--- src/rtl/perceptron_pkg.sv ---
// perceptron_pkg: shared types and constants for the perceptron trainer.
//   state_t              : trainer sequencing states (IDLE, ACCUM, DECIDE, UPDATE)
//   DEF_N_IN / DEF_WEIGHT_W / DEF_ACC_W : default widths
//   weight_max/weight_min: saturation bounds of a two's complement weight
//   WEIGHT_MAX/WEIGHT_MIN: bounds for the default weight width
package perceptron_pkg;

  typedef enum logic [1:0] {IDLE, ACCUM, DECIDE, UPDATE} state_t;

  localparam int DEF_N_IN     = 8;
  localparam int DEF_WEIGHT_W = 8;
  localparam int DEF_ACC_W    = 12;

  function automatic int weight_max(input int w);
    return (1 << (w - 1)) - 1;
  endfunction

  function automatic int weight_min(input int w);
    return -(1 << (w - 1));
  endfunction

  localparam int WEIGHT_MAX = weight_max(DEF_WEIGHT_W);
  localparam int WEIGHT_MIN = weight_min(DEF_WEIGHT_W);

endpackage

--- src/rtl/perceptron_trainer_if.sv ---
// perceptron_trainer_if: sample handshake and result signals of the trainer.
//   sample_valid/sample_ready : sample offer / accept handshake
//   sample_in, sample_label, threshold : sample payload, captured at handshake
//   result_valid, predict, mistake     : per-sample decision outputs
//   master : sample source, slave : trainer
interface perceptron_trainer_if import perceptron_pkg::*; #(
  parameter int N_IN  = DEF_N_IN,
  parameter int ACC_W = DEF_ACC_W
);
  logic                    sample_valid;
  logic                    sample_ready;
  logic [N_IN-1:0]         sample_in;
  logic                    sample_label;
  logic signed [ACC_W-1:0] threshold;
  logic                    result_valid;
  logic                    predict;
  logic                    mistake;

  modport master (
    output sample_valid, sample_in, sample_label, threshold,
    input  sample_ready, result_valid, predict, mistake
  );

  modport slave (
    input  sample_valid, sample_in, sample_label, threshold,
    output sample_ready, result_valid, predict, mistake
  );
endinterface

--- src/rtl/perceptron_sat_add.sv ---
// perceptron_sat_add: combinational signed saturating add of a weight and a +/-LR step.
//   a  : signed WEIGHT_W operand
//   up : 1 adds LR, 0 subtracts LR
//   y  : result clamped to [weight_min, weight_max]
// LR is assumed smaller than 2**WEIGHT_W (two guard bits hold the raw sum).
module perceptron_sat_add import perceptron_pkg::*; #(
  parameter int          WEIGHT_W = DEF_WEIGHT_W,
  parameter int unsigned LR       = 1
) (
  input  logic signed [WEIGHT_W-1:0] a,
  input  logic                       up,
  output logic signed [WEIGHT_W-1:0] y
);
  localparam int SW = WEIGHT_W + 2;
  localparam logic signed [SW-1:0] HI   = SW'(weight_max(WEIGHT_W));
  localparam logic signed [SW-1:0] LO   = SW'(weight_min(WEIGHT_W));
  localparam logic signed [SW-1:0] STEP = SW'(LR);

  logic signed [SW-1:0] a_ext;
  logic signed [SW-1:0] sum;

  always_comb begin
    a_ext = {{2{a[WEIGHT_W-1]}}, a};
    sum   = up ? (a_ext + STEP) : (a_ext - STEP);
    if (sum > HI)      y = HI[WEIGHT_W-1:0];
    else if (sum < LO) y = LO[WEIGHT_W-1:0];
    else               y = sum[WEIGHT_W-1:0];
  end
endmodule

--- src/rtl/perceptron_trainer.sv ---
// perceptron_trainer: owns the signed weight vector and applies the perceptron
// learning rule, one input bit per cycle.
//   clk, reset   : clock, asynchronous active-high reset
//   sif (slave)  : sample handshake in, predict/mistake/result_valid out
//   clear_errors : synchronous clear of err_count
//   weights_out  : weight i at [i*WEIGHT_W +: WEIGHT_W], live registers
//   err_count    : saturating mistake counter
// Optional macro PERCEPTRON_BIAS_EN adds a trained bias register and bias_out.
module perceptron_trainer import perceptron_pkg::*; #(
  parameter int          N_IN     = DEF_N_IN,
  parameter int          WEIGHT_W = DEF_WEIGHT_W,
  parameter int          ACC_W    = DEF_ACC_W,
  parameter int unsigned LR       = 1,
  parameter int          ERR_W    = 16
) (
  input  logic                       clk,
  input  logic                       reset,
  perceptron_trainer_if.slave        sif,
  input  logic                       clear_errors,
  output logic [N_IN*WEIGHT_W-1:0]   weights_out,
  output logic [ERR_W-1:0]           err_count
`ifdef PERCEPTRON_BIAS_EN
  ,
  output logic signed [WEIGHT_W-1:0] bias_out
`endif
);
  localparam int IDX_W = (N_IN > 1) ? $clog2(N_IN) : 1;
  localparam int CNT_W = IDX_W + 1;
  localparam logic [CNT_W-1:0] LAST_ACC = CNT_W'(N_IN - 1);
`ifdef PERCEPTRON_BIAS_EN
  // Bias takes one extra UPDATE slot after the last weight.
  localparam logic [CNT_W-1:0] LAST_UPD = CNT_W'(N_IN);
`else
  localparam logic [CNT_W-1:0] LAST_UPD = CNT_W'(N_IN - 1);
`endif

  state_t                     state;
  logic [CNT_W-1:0]           idx;
  logic [N_IN-1:0]            s_in;
  logic                       s_label;
  logic signed [ACC_W-1:0]    s_thr;
  logic signed [ACC_W-1:0]    acc;
  logic signed [WEIGHT_W-1:0] w [N_IN];

  logic [IDX_W-1:0]           wi;
  logic signed [ACC_W-1:0]    w_ext;
  logic signed [WEIGHT_W-1:0] upd_a;
  logic signed [WEIGHT_W-1:0] upd_y;
  logic                       upd_bias;
  logic                       predict_d;
  logic                       count_now;

  assign wi    = idx[IDX_W-1:0];
  assign w_ext = {{(ACC_W-WEIGHT_W){w[wi][WEIGHT_W-1]}}, w[wi]};

`ifdef PERCEPTRON_BIAS_EN
  logic signed [WEIGHT_W-1:0] bias;
  logic signed [ACC_W:0]      net;
  logic signed [ACC_W:0]      thr_ext;

  assign upd_bias  = (idx == CNT_W'(N_IN));
  assign net       = {acc[ACC_W-1], acc} + {{(ACC_W+1-WEIGHT_W){bias[WEIGHT_W-1]}}, bias};
  assign thr_ext   = {s_thr[ACC_W-1], s_thr};
  assign predict_d = (net >= thr_ext);
  assign upd_a     = upd_bias ? bias : w[wi];
  assign bias_out  = bias;
`else
  assign upd_bias  = 1'b0;
  assign predict_d = (acc >= s_thr);
  assign upd_a     = w[wi];
`endif

  assign count_now = (state == DECIDE) && (predict_d ^ s_label);

  // One adder serves both weight and bias updates.
  perceptron_sat_add #(.WEIGHT_W(WEIGHT_W), .LR(LR)) u_sat (
    .a  (upd_a),
    .up (s_label),
    .y  (upd_y)
  );

  always_ff @(posedge clk or posedge reset) begin
    if (reset) begin
      state            <= IDLE;
      idx              <= '0;
      acc              <= '0;
      s_in             <= '0;
      s_label          <= 1'b0;
      s_thr            <= '0;
      w                <= '{default: '0};
`ifdef PERCEPTRON_BIAS_EN
      bias             <= '0;
`endif
      sif.sample_ready <= 1'b1;
      sif.result_valid <= 1'b0;
      sif.predict      <= 1'b0;
      sif.mistake      <= 1'b0;
    end else begin
      sif.result_valid <= 1'b0;
      case (state)
        IDLE: begin
          if (sif.sample_valid && sif.sample_ready) begin
            s_in             <= sif.sample_in;
            s_label          <= sif.sample_label;
            s_thr            <= sif.threshold;
            acc              <= '0;
            idx              <= '0;
            sif.sample_ready <= 1'b0;
            state            <= ACCUM;
          end
        end
        ACCUM: begin
          if (s_in[wi]) acc <= acc + w_ext;
          if (idx == LAST_ACC) begin
            idx   <= '0;
            state <= DECIDE;
          end else begin
            idx <= idx + CNT_W'(1);
          end
        end
        DECIDE: begin
          sif.predict      <= predict_d;
          sif.mistake      <= predict_d ^ s_label;
          sif.result_valid <= 1'b1;
          idx              <= '0;
          if (predict_d ^ s_label) begin
            state <= UPDATE;
          end else begin
            sif.sample_ready <= 1'b1;
            state            <= IDLE;
          end
        end
        UPDATE: begin
`ifdef PERCEPTRON_BIAS_EN
          if (upd_bias) bias <= upd_y;
          else if (s_in[wi]) w[wi] <= upd_y;
`else
          if (!upd_bias && s_in[wi]) w[wi] <= upd_y;
`endif
          if (idx == LAST_UPD) begin
            sif.sample_ready <= 1'b1;
            state            <= IDLE;
          end else begin
            idx <= idx + CNT_W'(1);
          end
        end
        default: state <= IDLE;
      endcase
    end
  end

  // A mistake landing with clear_errors counts into the freshly cleared value.
  always_ff @(posedge clk or posedge reset) begin
    if (reset) begin
      err_count <= '0;
    end else if (clear_errors) begin
      err_count <= count_now ? ERR_W'(1) : '0;
    end else if (count_now && (err_count != '1)) begin
      err_count <= err_count + ERR_W'(1);
    end
  end

  always_comb begin
    weights_out = '0;
    for (int unsigned i = 0; i < N_IN; i++) weights_out[i*WEIGHT_W +: WEIGHT_W] = w[i];
  end
endmodule

--- src/flat_wrapper.sv ---
// flat-port wrapper written by rule: the top's interface ports become plain ports
module perceptron_trainer_flat import perceptron_pkg::*;
#(
  parameter int          N_IN     = DEF_N_IN,
  parameter int          WEIGHT_W = DEF_WEIGHT_W,
  parameter int          ACC_W    = DEF_ACC_W,
  parameter int unsigned LR       = 1,
  parameter int          ERR_W    = 16
)
  (clk, reset, clear_errors, weights_out, err_count, sif_sample_valid, sif_sample_in, sif_sample_label, sif_threshold, sif_sample_ready, sif_result_valid, sif_predict, sif_mistake);
  perceptron_trainer_if #(.N_IN(N_IN), .ACC_W(ACC_W)) sif_i ();
  input  logic clk;
  input  logic reset;
  input  logic clear_errors;
  output logic [N_IN*WEIGHT_W-1:0] weights_out;
  output logic [ERR_W-1:0] err_count;
  input wire logic [$bits(sif_i.sample_valid)-1:0] sif_sample_valid;
  input wire logic [$bits(sif_i.sample_in)-1:0] sif_sample_in;
  input wire logic [$bits(sif_i.sample_label)-1:0] sif_sample_label;
  input wire logic [$bits(sif_i.threshold)-1:0] sif_threshold;
  output wire logic [$bits(sif_i.sample_ready)-1:0] sif_sample_ready;
  output wire logic [$bits(sif_i.result_valid)-1:0] sif_result_valid;
  output wire logic [$bits(sif_i.predict)-1:0] sif_predict;
  output wire logic [$bits(sif_i.mistake)-1:0] sif_mistake;
  assign sif_i.sample_valid = sif_sample_valid;
  assign sif_i.sample_in = sif_sample_in;
  assign sif_i.sample_label = sif_sample_label;
  assign sif_i.threshold = sif_threshold;
  assign sif_sample_ready = sif_i.sample_ready;
  assign sif_result_valid = sif_i.result_valid;
  assign sif_predict = sif_i.predict;
  assign sif_mistake = sif_i.mistake;
  perceptron_trainer #(.N_IN(N_IN), .WEIGHT_W(WEIGHT_W), .ACC_W(ACC_W), .LR(LR), .ERR_W(ERR_W)) u_core (.clk(clk), .reset(reset), .sif(sif_i), .clear_errors(clear_errors), .weights_out(weights_out), .err_count(err_count));
endmodule
--- config.mk ---
export PLATFORM = asap7
export DESIGN_NAME = perceptron_trainer_flat
export DESIGN_NICKNAME = d
export VERILOG_FILES = /design/src/rtl/perceptron_pkg.sv /design/src/rtl/perceptron_trainer_if.sv /design/src/rtl/perceptron_sat_add.sv /design/src/rtl/perceptron_trainer.sv /design/src/flat_wrapper.sv
export SDC_FILE = /design/constraint.sdc
export NUM_CORES = 1
export LEC_CHECK = 0
export BUFFER_PORTS_ARGS = -buffer_cell BUFx4_ASAP7_75t_R
export CORE_MARGIN = 1
export CORE_UTILIZATION = 30
export CORNER = WC
export CTS_BUF_LIST = BUFx4_ASAP7_75t_R
export DETAILED_ROUTE_END_ITERATION = 10
export PLACE_DENSITY = 0.6
export SLEW_MARGIN = 15
export SYNTH_ARGS = -nofsm -noshare
export SYNTH_HDL_FRONTEND = slang
export SYNTH_SLANG_ARGS = --single-unit
--- constraint.sdc ---
# times in ps, capacitances in fF
create_clock -name clk -period 740 [get_ports clk]
set_clock_uncertainty 20 [all_clocks]
set_input_delay 0 -clock clk [delete_from_list [all_inputs] [get_ports clk]]
set_output_delay 0 -clock clk [all_outputs]
set_load 10 [all_outputs]
==> results of run 1 <==
registers in the layout, summed over array words and instances (netlist names), 2 cells and up:
signal and count:
u_core.s_in 8, u_core.weights_out 64, u_core.state 2, u_core.idx 4
u_core.err_count 16, u_core.acc 12, u_core.s_thr 12
final timing paths:
path                                  startpoint                 endpoint  cells past startpoint
worst max-delay path               u_core.idx[0]   u_core.weights_out[45]                     14
worst min-delay path                       reset  u_core.sif.sample_ready                      7
worst max register to register     u_core.idx[0]   u_core.weights_out[45]                     14
worst min register to register     u_core.idx[3]            u_core.idx[3]                      1
max in group asynchronous                  reset           u_core.s_in[6]                      8
min in group clk                sif_sample_in[6]           u_core.s_in[6]                      6
metrics by stage:
step                      total power [mW]  setup TNS, ps  cells
after floorplan                      0.983          -2556    950
after global placement                1.16          -4467   1238
after detailed placement              1.16          -4593   1238
after CTS                             1.32          -4593   1383
after global routing                  1.37          -6148   1384
final                                 1.33          -5052   1384
Yosys cell counts (all sizes together), types with 9 or more instances:
master / count
AND2: 22
AND3: 29
AO21: 122
BUF: 50
DFFASRHQN: 123
INV: 130
NAND2: 62
NOR2: 20
OA21: 98
OA211: 43
OAI21: 15
OR3: 24
OR4: 9
XNOR2: 18
cells by family after synthesis:
logic type / synth area share, %
compound gates: 28.6
xor+xnor: 3.31
fa+ha+maj: 1.25
buf+inv: 9.85
flops: 41.7
other cells: 0.0391
simple gates: 15.3
final cells by class:
cell class	instances	area share, %
tap	142	2.82
clock buffer	18	1.25
multi-input combinational	524	36.9
clock inverter	14	1.23
tie	123	3.66
sequential	123	31.7
timing repair buffer	310	18.4
inverter	130	3.98
per-layer routing:
layer,part of all wire [%],vias to the layer above,track usage [%]
M5,1.8,0,1.57
M2,38,5274,17.9
M3,52,525,17.3
M7,0,-,0
M6,0,0,0
M1,-,3485,-
M4,8.5,68,2.09
repair_timing:
item                                   4_1_cts  5_1_grt
hold buffers                                98        0
endpoints found under the hold margin       95        0
setup buffers                               14        2
pin swaps                                   28        6
gates cloned                                 2        0
setup endpoints to repair                   71       73
critical path, stage by stage, from the launching register on:
cell	delay [ps]
DFFASRHQNx1	112
BUFx3	47
BUFx12f	33
OA211x2	48
OR3x1	51
OA211x2	62
AND3x1	28
OA21x2	35
AO21x2	42
OA21x2	37
OA21x2	39
FAx1	77
NOR2x1	55
AO21x2	65
OA21x2	45
power by group through the flow:
| stage | clock network, mW | registers [mW] | logic, mW |
|---|---|---|---|
| after floorplan | 0 | 0.240 | 0.743 |
| after global placement | 0 | 0.250 | 0.909 |
| after detailed placement | 0 | 0.250 | 0.912 |
| after CTS | 0.116 | 0.246 | 0.962 |
| after global routing | 0.120 | 0.250 | 1.00 |
| final | 0.114 | 0.247 | 0.967 |
==> impl_metrics.yaml, run 1 <==
outcome:
  status: "finished, violations left"
  violations: "setup timing"
power_and_ir_drop:
  pwr-share-comb_pct: 72.8
  power.switching_uw: 640
  p_clk_share_pct: 8.6
  power.internal_uw: 687
  power_leakage_nw: 1700
  peakVddDrop_mv: 3.16
  power.density_mw_per_mm2: 9040
  pwr-share-seq_pct: 18.6
  p_sw_share_pct: 48.2
synthesis:
  ys_seq_area_share_pct: 41.7
  synth_top_area_cell: "DFFASRHQNx1"
  synth.distinct_cells: 50
  synthArstFlopShare_pct: 100
  ys_warn_count: 1
  synth-main-ff-cell: "DFFASRHQNx1"
  postSynthCellCount: 828
  avgSynthCellArea_um2: 0.135
  ys_top_cells_by_area: "DFFASRHQNx1 (42%), OA21x2 (8.9%), AO21x1 (8.7%), INVx1 (4.9%), NAND2x1 (4.9%)"
  synth-seq-cells: 123
  synth_top_area_share_pct: 41.7
  syn_area_um2: 112
routing:
  m2_length_mm: 1.15
  drc: 0
  postRouteAntennaNets: 0
  drt-pass1-iter-count: 4
  wl_m4_um: 257
  wl_per_cell_um: 2.18
  m3_wirelength_mm: 1.56
  drtIter0Drc: 188
  wirelength_mm: 3.02
  viasPerCell: 6.76
  num_vias: 9352
cts:
  numClockSinks: 123
  cts_tree: "done"
  worstSkewPairLatency_ps: 115
  clockBufferDepth: 2
  path_clk_slew_ps: 42
  cts.htree.levels: 4
  root_buffer: "BUFx4"
  numCtsBuffers: 17
timing:
  rsz0062_at_grt: "true"
  whs_ps: 9.54
  setup_violations: 72
  layout_setup_ws_ps: -91.1
  slew_viol_final: 0
  fmax_mhz: 1200
  period_share_pct: 112
  worstMarginPinSlew_ps: 240
  hold_violations: 0
  timing.final.crit_period_ps: 831
  relSlewSlack_pct: 24.9
layout:
  mostFrequentLayoutCells: "BUFx2 (181), BUFx4 (126), INVx1 (124)"
  multi_input_area_um2: 54.2
  antennaDiodeCount: 0
  register_area_um2: 46.6
  n_fill_cell: 1851
  final_cell_area_um2: 147
  drive_above_1_share_pct: 46.0
  final_common_cell: "BUFx2"
  fin_nets: 1257
  areaGrowthSynthToFinish_pct: 31.5
  finish.utilization_pct: 39.9
worst_setup_path:
  cp.arrival_ps: 895
  crit_fanout: 14
  criticalPathCategory: "flip-flop to flip-flop"
  required_ps: 804
  worstSetupStartpointType: "flip-flop"
  cp-end-kind: "flip-flop"
  rrSetupSlack_ps: -91
die:
  die_h_um: 21.3
  initial_core_util_pct: 30.3
  fp-row-count: 71
  die_x_um: 21.3
  die_area_um2: 454
  ioPinCount: 109
  core_area_um2: 369
placement:
  place_ws_ps: -81.9
  dp_hpwl_mm: 2.21
  dpl_cell_area_um2: 134
  routabilityCongestion: 0.564
  portBuffers: 108
grt:
  globalRouteOverflowTotal: 0
  grt_max_degree: 72
  grt_pass1_wl_mm: 4.59
  grt_pass1_vias: 8487
  grt_usage_pct: 8.02
run:
  cap_violations: 0
worst_hold_path:
  hold_path_class: "input pin to async pin"
(Power assumes the default switching activity.)
==> inputs of run 2 (changes only) <==
Settings changed: CORE_ASPECT_RATIO from default to 2.
==> run 2 against run 1 <==
The flow still finishes with violations (setup timing). Register-to-register slack better by 11 ps. Sequential cell count stayed put. Routed wire length is 2.2% higher. Via count is 2.8% lower. Clock power is 11% lower. Fmax is 1.4% higher. Cell count is 2.8% higher. First-iteration DRC count is 11% higher. Sequential power hardly changed. Highest routed layer unchanged.
==> impl_metrics.yaml, run 2 (same netlist as run 1, synthesis figures left out) <==
timing:
  fmax_mhz: 1220
  timing.final.crit_period_ps: 820
  rsz0062_at_grt: "true"
  slew_viol_final: 0
  finalSetupTns_ps: -4406
  hold_violations: 0
  relSlewSlack_pct: 39.4
  whs_ps: 14.4
  worstMarginPinSlew_ps: 194
  setup_violations: 60
  layout_setup_ws_ps: -79.6
  period_share_pct: 111
placement:
  post-place-cells: 1286
  place_ws_ps: -70.1
  portBuffers: 108
  dpl_cell_area_um2: 135
  routabilityCongestion: 0.560
  dp_hpwl_mm: 2.38
grt:
  grt_pass1_wl_mm: 4.64
  globalRouteOverflowTotal: 0
  grt_max_degree: 60
  grt_pass1_vias: 8599
  grt_usage_pct: 8.11
worst_setup_path:
  cp-end-kind: "flip-flop"
  worstPathCellList: "BUFx6f -> BUFx6f -> BUFx4f -> OA211x2 -> OR3x1 -> AND2x2 -> AND3x1 -> OA21x2 -> AO21x2 -> OA21x2 -> OA21x2 -> FAx1 -> NOR2x1 -> AO21x2 -> OA21x2"
  crit_fanout: 8
  cp.arrival_ps: 883
  crit_slowest_cell: "DFFASRHQNx1"
  criticalPathCategory: "flip-flop to flip-flop"
  critPathMaxStageDelay_ps: 96
  crit_path_frequent_cell: "OA21x2"
  required_ps: 804
  worstSetupStartpointType: "flip-flop"
cts:
  cts_tree: "done"
  clockBufferDepth: 2
  numCtsBuffers: 17
  root_buffer: "BUFx4"
  cts.htree.levels: 4
  path_clk_slew_ps: 35
  numClockSinks: 123
  worstSkewPairLatency_ps: 114
outcome:
  status: "finished, violations left"
  violations: "setup timing"
die:
  die_h_um: 29.3
  die_x_um: 15.6
  core_area_um2: 367
  fp-row-count: 100
  die_area_um2: 458
  initial_core_util_pct: 30.4
  ioPinCount: 109
power_and_ir_drop:
  power_mw: 1.30
  power.switching_uw: 628
  power.internal_uw: 671
  peakVddDrop_mv: 4.60
  power.density_mw_per_mm2: 8900
  power_leakage_nw: 1660
  p_clk_share_pct: 7.8
  p_sw_share_pct: 48.3
  pwr-share-seq_pct: 18.9
  pwr-share-comb_pct: 73.3
routing:
  num_vias: 9088
  postRouteAntennaNets: 0
  viasPerCell: 6.39
  drc: 0
  drtIter0Drc: 209
  wirelength_mm: 3.09
  drt-pass1-iter-count: 4
  wl_per_cell_um: 2.17
layout:
  largest_reg_flops: 64
  finish.utilization_pct: 39.8
  final_common_cell: "BUFx2"
  drive_above_1_share_pct: 45.0
  mostFrequentLayoutCells: "BUFx2 (159), BUFx4 (126), INVx1 (124)"
  areaGrowthSynthToFinish_pct: 30.8
  fin_cells: 1423
  fin_nets: 1238
  final_cell_area_um2: 146
  antennaDiodeCount: 0
run:
  cap_violations: 0
worst_hold_path:
  hold_path_class: "input pin to flip-flop"
## run 2: cell types whose count changed in the layout (fill, tap and decap cells not counted), sizes merged
cell / previous run / this run
BUF: 328 / 309
INV: 142 / 144
CKINVDC: 2 / 0
## run 2: worst max-delay path, delay by kind of cell, from the launching register on
kind	cells	cell delay, ps
buf+inv	3	106
compound gates	7	314
simple gates	4	167
fa+ha+maj	1	82
flops	1	96
## run 2: power by group through the flow
| stage | clock network [mW] | registers [mW] | logic (mW) |
|---|---|---|---|
| after global placement | 0 | 0.250 | 0.909 |
| after floorplan | 0 | 0.240 | 0.743 |
| after detailed placement | 0 | 0.250 | 0.912 |
| final | 0.102 | 0.246 | 0.954 |
| after CTS | 0.102 | 0.246 | 0.939 |
| after global routing | 0.108 | 0.249 | 0.989 |
## run 2: area by class of cell
type	instances	area, um^2
Sequential cell	123	46.6
Fill cell	1919	221
Inverter	130	5.85
Tie cell	123	5.38
Clock buffer	18	1.84
Clock inverter	14	1.02
Timing Repair Buffer	291	25.5
Multi-Input combinational cell	524	54.2
Tap cell	200	5.83
## run 2: per-layer routing
metal	wire length [um]	track usage (%)
M5	73	2.17
M6	0	0
M3	1810	19.7
M4	207	1.82
M7	0	0
M2	994	15.1
## run 2: what timing repair did
action                                  4_1_cts  5_1_grt
pin swaps                                     1       15
setup buffers                                 3        5
endpoints found under the setup margin       63       71
hold endpoints to repair                     80        0
hold buffers                                 97        0
cloned                                        0        2
## run 2: worst paths after layout
kind / startpoint / end / slack (ps) / depth (start not counted)
max: u_core.idx[0] / u_core.weights_out[4] / -80 / 15
min: sif_threshold[9] / u_core.s_thr[9] / 14 / 6
max reg2reg: u_core.idx[0] / u_core.weights_out[4] / -80 / 15
min reg2reg: u_core.idx[3] / u_core.idx[3] / 66 / 1
max in group asynchronous: reset / u_core.weights_out[29] / 582 / 7
min in group asynchronous: reset / u_core.acc[7] / 20 / 7
==> inputs of run 3 (changes only) <==
Settings changed: ABC_AREA from default to 1.
==> run 3 against run 2 <==
The flow still finishes with violations (setup timing). Routed wire length rose by 7.4%. Critical path depth rose by 2. Clock power barely moved. Via count rose by 8.9%. Synthesized cell count rose by 22%. Power fell by 83%. Critical path type unchanged. Sequential cell count did not move. Sequential share of layout area fell by 4.1 points. Fmax rose by 9.6%. Utilization fell by 0.68 points. Design area rose by 15%. Clock-buffer cell count rose by 1.
==> impl_metrics.yaml, run 3 <==
outcome:
  status: "finished, violations left"
  violations: "setup timing"
die:
  die_x_um: 16.7
  die_h_um: 31.4
  initial_core_util_pct: 30.4
  core_area_um2: 428
  ioPinCount: 109
  fp-row-count: 108
  die_area_um2: 526
timing:
  relSlewSlack_pct: 35.0
  hold_violations: 0
  slew_viol_final: 0
  worstMarginPinSlew_ps: 208
  setup_violations: 47
  period_share_pct: 101
  rsz0062_at_grt: "true"
  layout_setup_ws_ps: -7.83
  finalSetupTns_ps: -167
  fmax_mhz: 1340
  timing.final.crit_period_ps: 748
layout:
  antennaDiodeCount: 0
  areaGrowthSynthToFinish_pct: 28.8
  fin_cells: 1636
  finish.utilization_pct: 39.1
  fin_nets: 1435
  largest_reg_flops: 64
  mostFrequentLayoutCells: "NOR2x1 (205), BUFx2 (155), INVx1 (153)"
  final_common_cell: "NOR2x1"
  drive_above_1_share_pct: 29.9
  n_fill_cell: 2193
worst_hold_path:
  hold_path_class: "input pin to flip-flop"
placement:
  routabilityCongestion: 0.582
  post-place-cells: 1460
  portBuffers: 108
  dp_hpwl_mm: 2.51
worst_setup_path:
  crit_slowest_cell: "DFFASRHQNx1"
  worstSetupStartpointType: "flip-flop"
  cp-end-kind: "flip-flop"
  cp.arrival_ps: 809
  crit_path_frequent_cell: "NOR2x1"
  criticalPathCategory: "flip-flop to flip-flop"
  worstPathCellList: "BUFx10 -> BUFx12f -> NOR2x1 -> OAI21x1 -> AOI21x1 -> NOR2x1 -> XOR2x2 -> NAND2x2 -> NOR2x1 -> NOR2x1 -> NAND2x1 -> FAx1 -> NOR2x1 -> BUFx6f -> AOI21x1 -> BUFx6f -> AOI21x1"
  required_ps: 801
  critPathMaxStageDelay_ps: 115
  crit_fanout: 8
power_and_ir_drop:
  power_leakage_nw: 2300
  peakVddDrop_mv: 0.604
  p_clk_share_pct: 47.4
  pwr-share-comb_pct: 8.9
  power.density_mw_per_mm2: 1290
  pwr-share-seq_pct: 43.7
  power_uw: 216
  p_sw_share_pct: 32.9
  power.internal_uw: 143
  power.switching_uw: 71.1
routing:
  viasPerCell: 6.05
  drt-pass1-iter-count: 2
  drtIter0Drc: 103
  num_vias: 9898
  wirelength_mm: 3.31
  drc: 0
  wl_per_cell_um: 2.03
  postRouteAntennaNets: 0
cts:
  worstSkewPairLatency_ps: 116
  cts.htree.levels: 4
  root_buffer: "BUFx4"
  numCtsBuffers: 17
  cts_tree: "done"
  clockBufferDepth: 2
  path_clk_slew_ps: 35
  numClockSinks: 123
synthesis:
  synth-main-ff-cell: "DFFASRHQNx1"
  syn_area_um2: 130
  postSynthCellCount: 1010
  ys_seq_area_share_pct: 35.8
  synth-seq-cells: 123
  yosys-top-cells-count: "NOR2x1 (210), INVx1 (158), AOI21x1 (135)"
  synth_top_area_cell: "DFFASRHQNx1"
  ys_top_cells_by_area: "DFFASRHQNx1 (36%), NOR2x1 (14%), AOI21x1 (12%), OAI21x1 (7.6%), INVx1 (5.3%)"
  synth_top_area_share_pct: 35.8
  synthArstFlopShare_pct: 100
  ys_warn_count: 1
  synth.distinct_cells: 39
  avgSynthCellArea_um2: 0.129
  synth_most_common_cell: "NOR2x1"
grt:
  grt_usage_pct: 7.90
  gr-usage-m3_pct: 18.1
  m4_usage_pct: 2.03
  grt_pass1_wl_mm: 5.22
  grt_pass1_vias: 9619
  grtUsagem2_pct: 15.4
  top_usage_layer: "M3"
  grt_max_degree: 59
  globalRouteOverflowTotal: 0
run:
  cap_violations: 0
==> run 3: cell count changes after synthesis, moves of 32 or more <==
cell,before,now
AO21x1,111,57
AOI21x1,4,135
INVx1,126,158
NOR2x1,20,210
OA211x2,43,0
OA21x2,98,10
OAI21x1,15,85
==> run 3: final cells by class <==
class                           count  area (um^2)  area share (%)
Tap cell                          216         6.30            3.76
Tie cell                          123         5.38            3.21
Timing Repair inverter              2        0.175           0.104
Clock buffer                       19         1.94            1.16
Clock inverter                     13        0.962           0.574
Timing Repair Buffer              295         27.0            16.1
Inverter                          165         7.61            4.54
Multi-Input combinational cell    680         71.5            42.7
Sequential cell                   123         46.6            27.8
==> run 3: through the flow <==
| stage | setup WS [ps] | area [um^2] | hold WS, ps |
|---|---|---|---|
| 4_1_cts | -2.18 | 167 | 0.497 |
| 6_report | -7.83 | 168 | 11.5 |
| 3_3_place_gp | -6.26 | 152 | 24.2 |
| 5_1_grt | -27.6 | 168 | 0.0938 |
| 3_5_place_dp | -11.7 | 152 | 25.4 |
| 2_1_floorplan | 1.90 | 135 | -9.40 |
==> run 3: cell families after synthesis <==
group | after synthesis | synth area share (%)
other | 1 | 0.0336
buffers and inverters | 206 | 9.35
adder cells (fa/ha/maj) | 6 | 0.773
AND/OR/NAND/NOR | 359 | 26.4
AO/OA/AOI/OAI | 301 | 25.9
flip-flops | 123 | 35.8
XOR/XNOR | 14 | 1.73
==> run 3: what timing repair did <==
item,4_1_cts,5_1_grt
setup buffers,33,2
hold buffers,98,6
pin swaps,18,0
cloned,5,0
endpoints found under the setup margin,56,58
endpoints found under the hold margin,92,6
==> run 3: path summary, 6_finish.rpt <==
check | cells past startpoint | slack [ps] | start | to
worst min-delay path | 6 | 12 | sif_sample_in[1] | u_core.s_in[1]
worst min register to register | 1 | 73 | u_core.acc[7] | u_core.acc[7]
max in group asynchronous | 8 | 557 | reset | u_core.weights_out[17]
worst max register to register | 17 | -8 | u_core.idx[0] | u_core.weights_out[6]
worst max-delay path | 17 | -8 | u_core.idx[0] | u_core.weights_out[6]
min in group asynchronous | 7 | 12 | reset | u_core.sif.sample_ready
==> run 3: worst max-delay path: cells and delay by family, from the launching register on <==
| family | cells | cell delay (ps) |
|---|---|---|
| adders and majority gates | 1 | 80 |
| xor gates and xnor gates | 1 | 53 |
| and+or+nand+nor | 7 | 177 |
| buffers and inverters | 4 | 171 |
| DFF | 1 | 115 |
| AOI/OAI and AO/OA | 4 | 88 |
==> run 3: power groups by stage <==
stage                     clock network [mW]  logic, mW  registers, mW
final                                  0.103     0.0192         0.0946
after global routing                   0.110     0.0205         0.0945
after CTS                              0.105     0.0187         0.0946
after detailed placement                   0     0.0131         0.0975
after global placement                     0     0.0131         0.0975
after floorplan                            0    0.00848         0.0977
==> run 3: layer usage <==
| layer | wire, um | vias to the layer above |
|---|---|---|
| M7 | 0 | - |
| M6 | 0 | 0 |
| M5 | 102 | 0 |
| M4 | 186 | 64 |
| M3 | 1870 | 373 |
| M2 | 1150 | 5600 |
| M1 | - | 3861 |
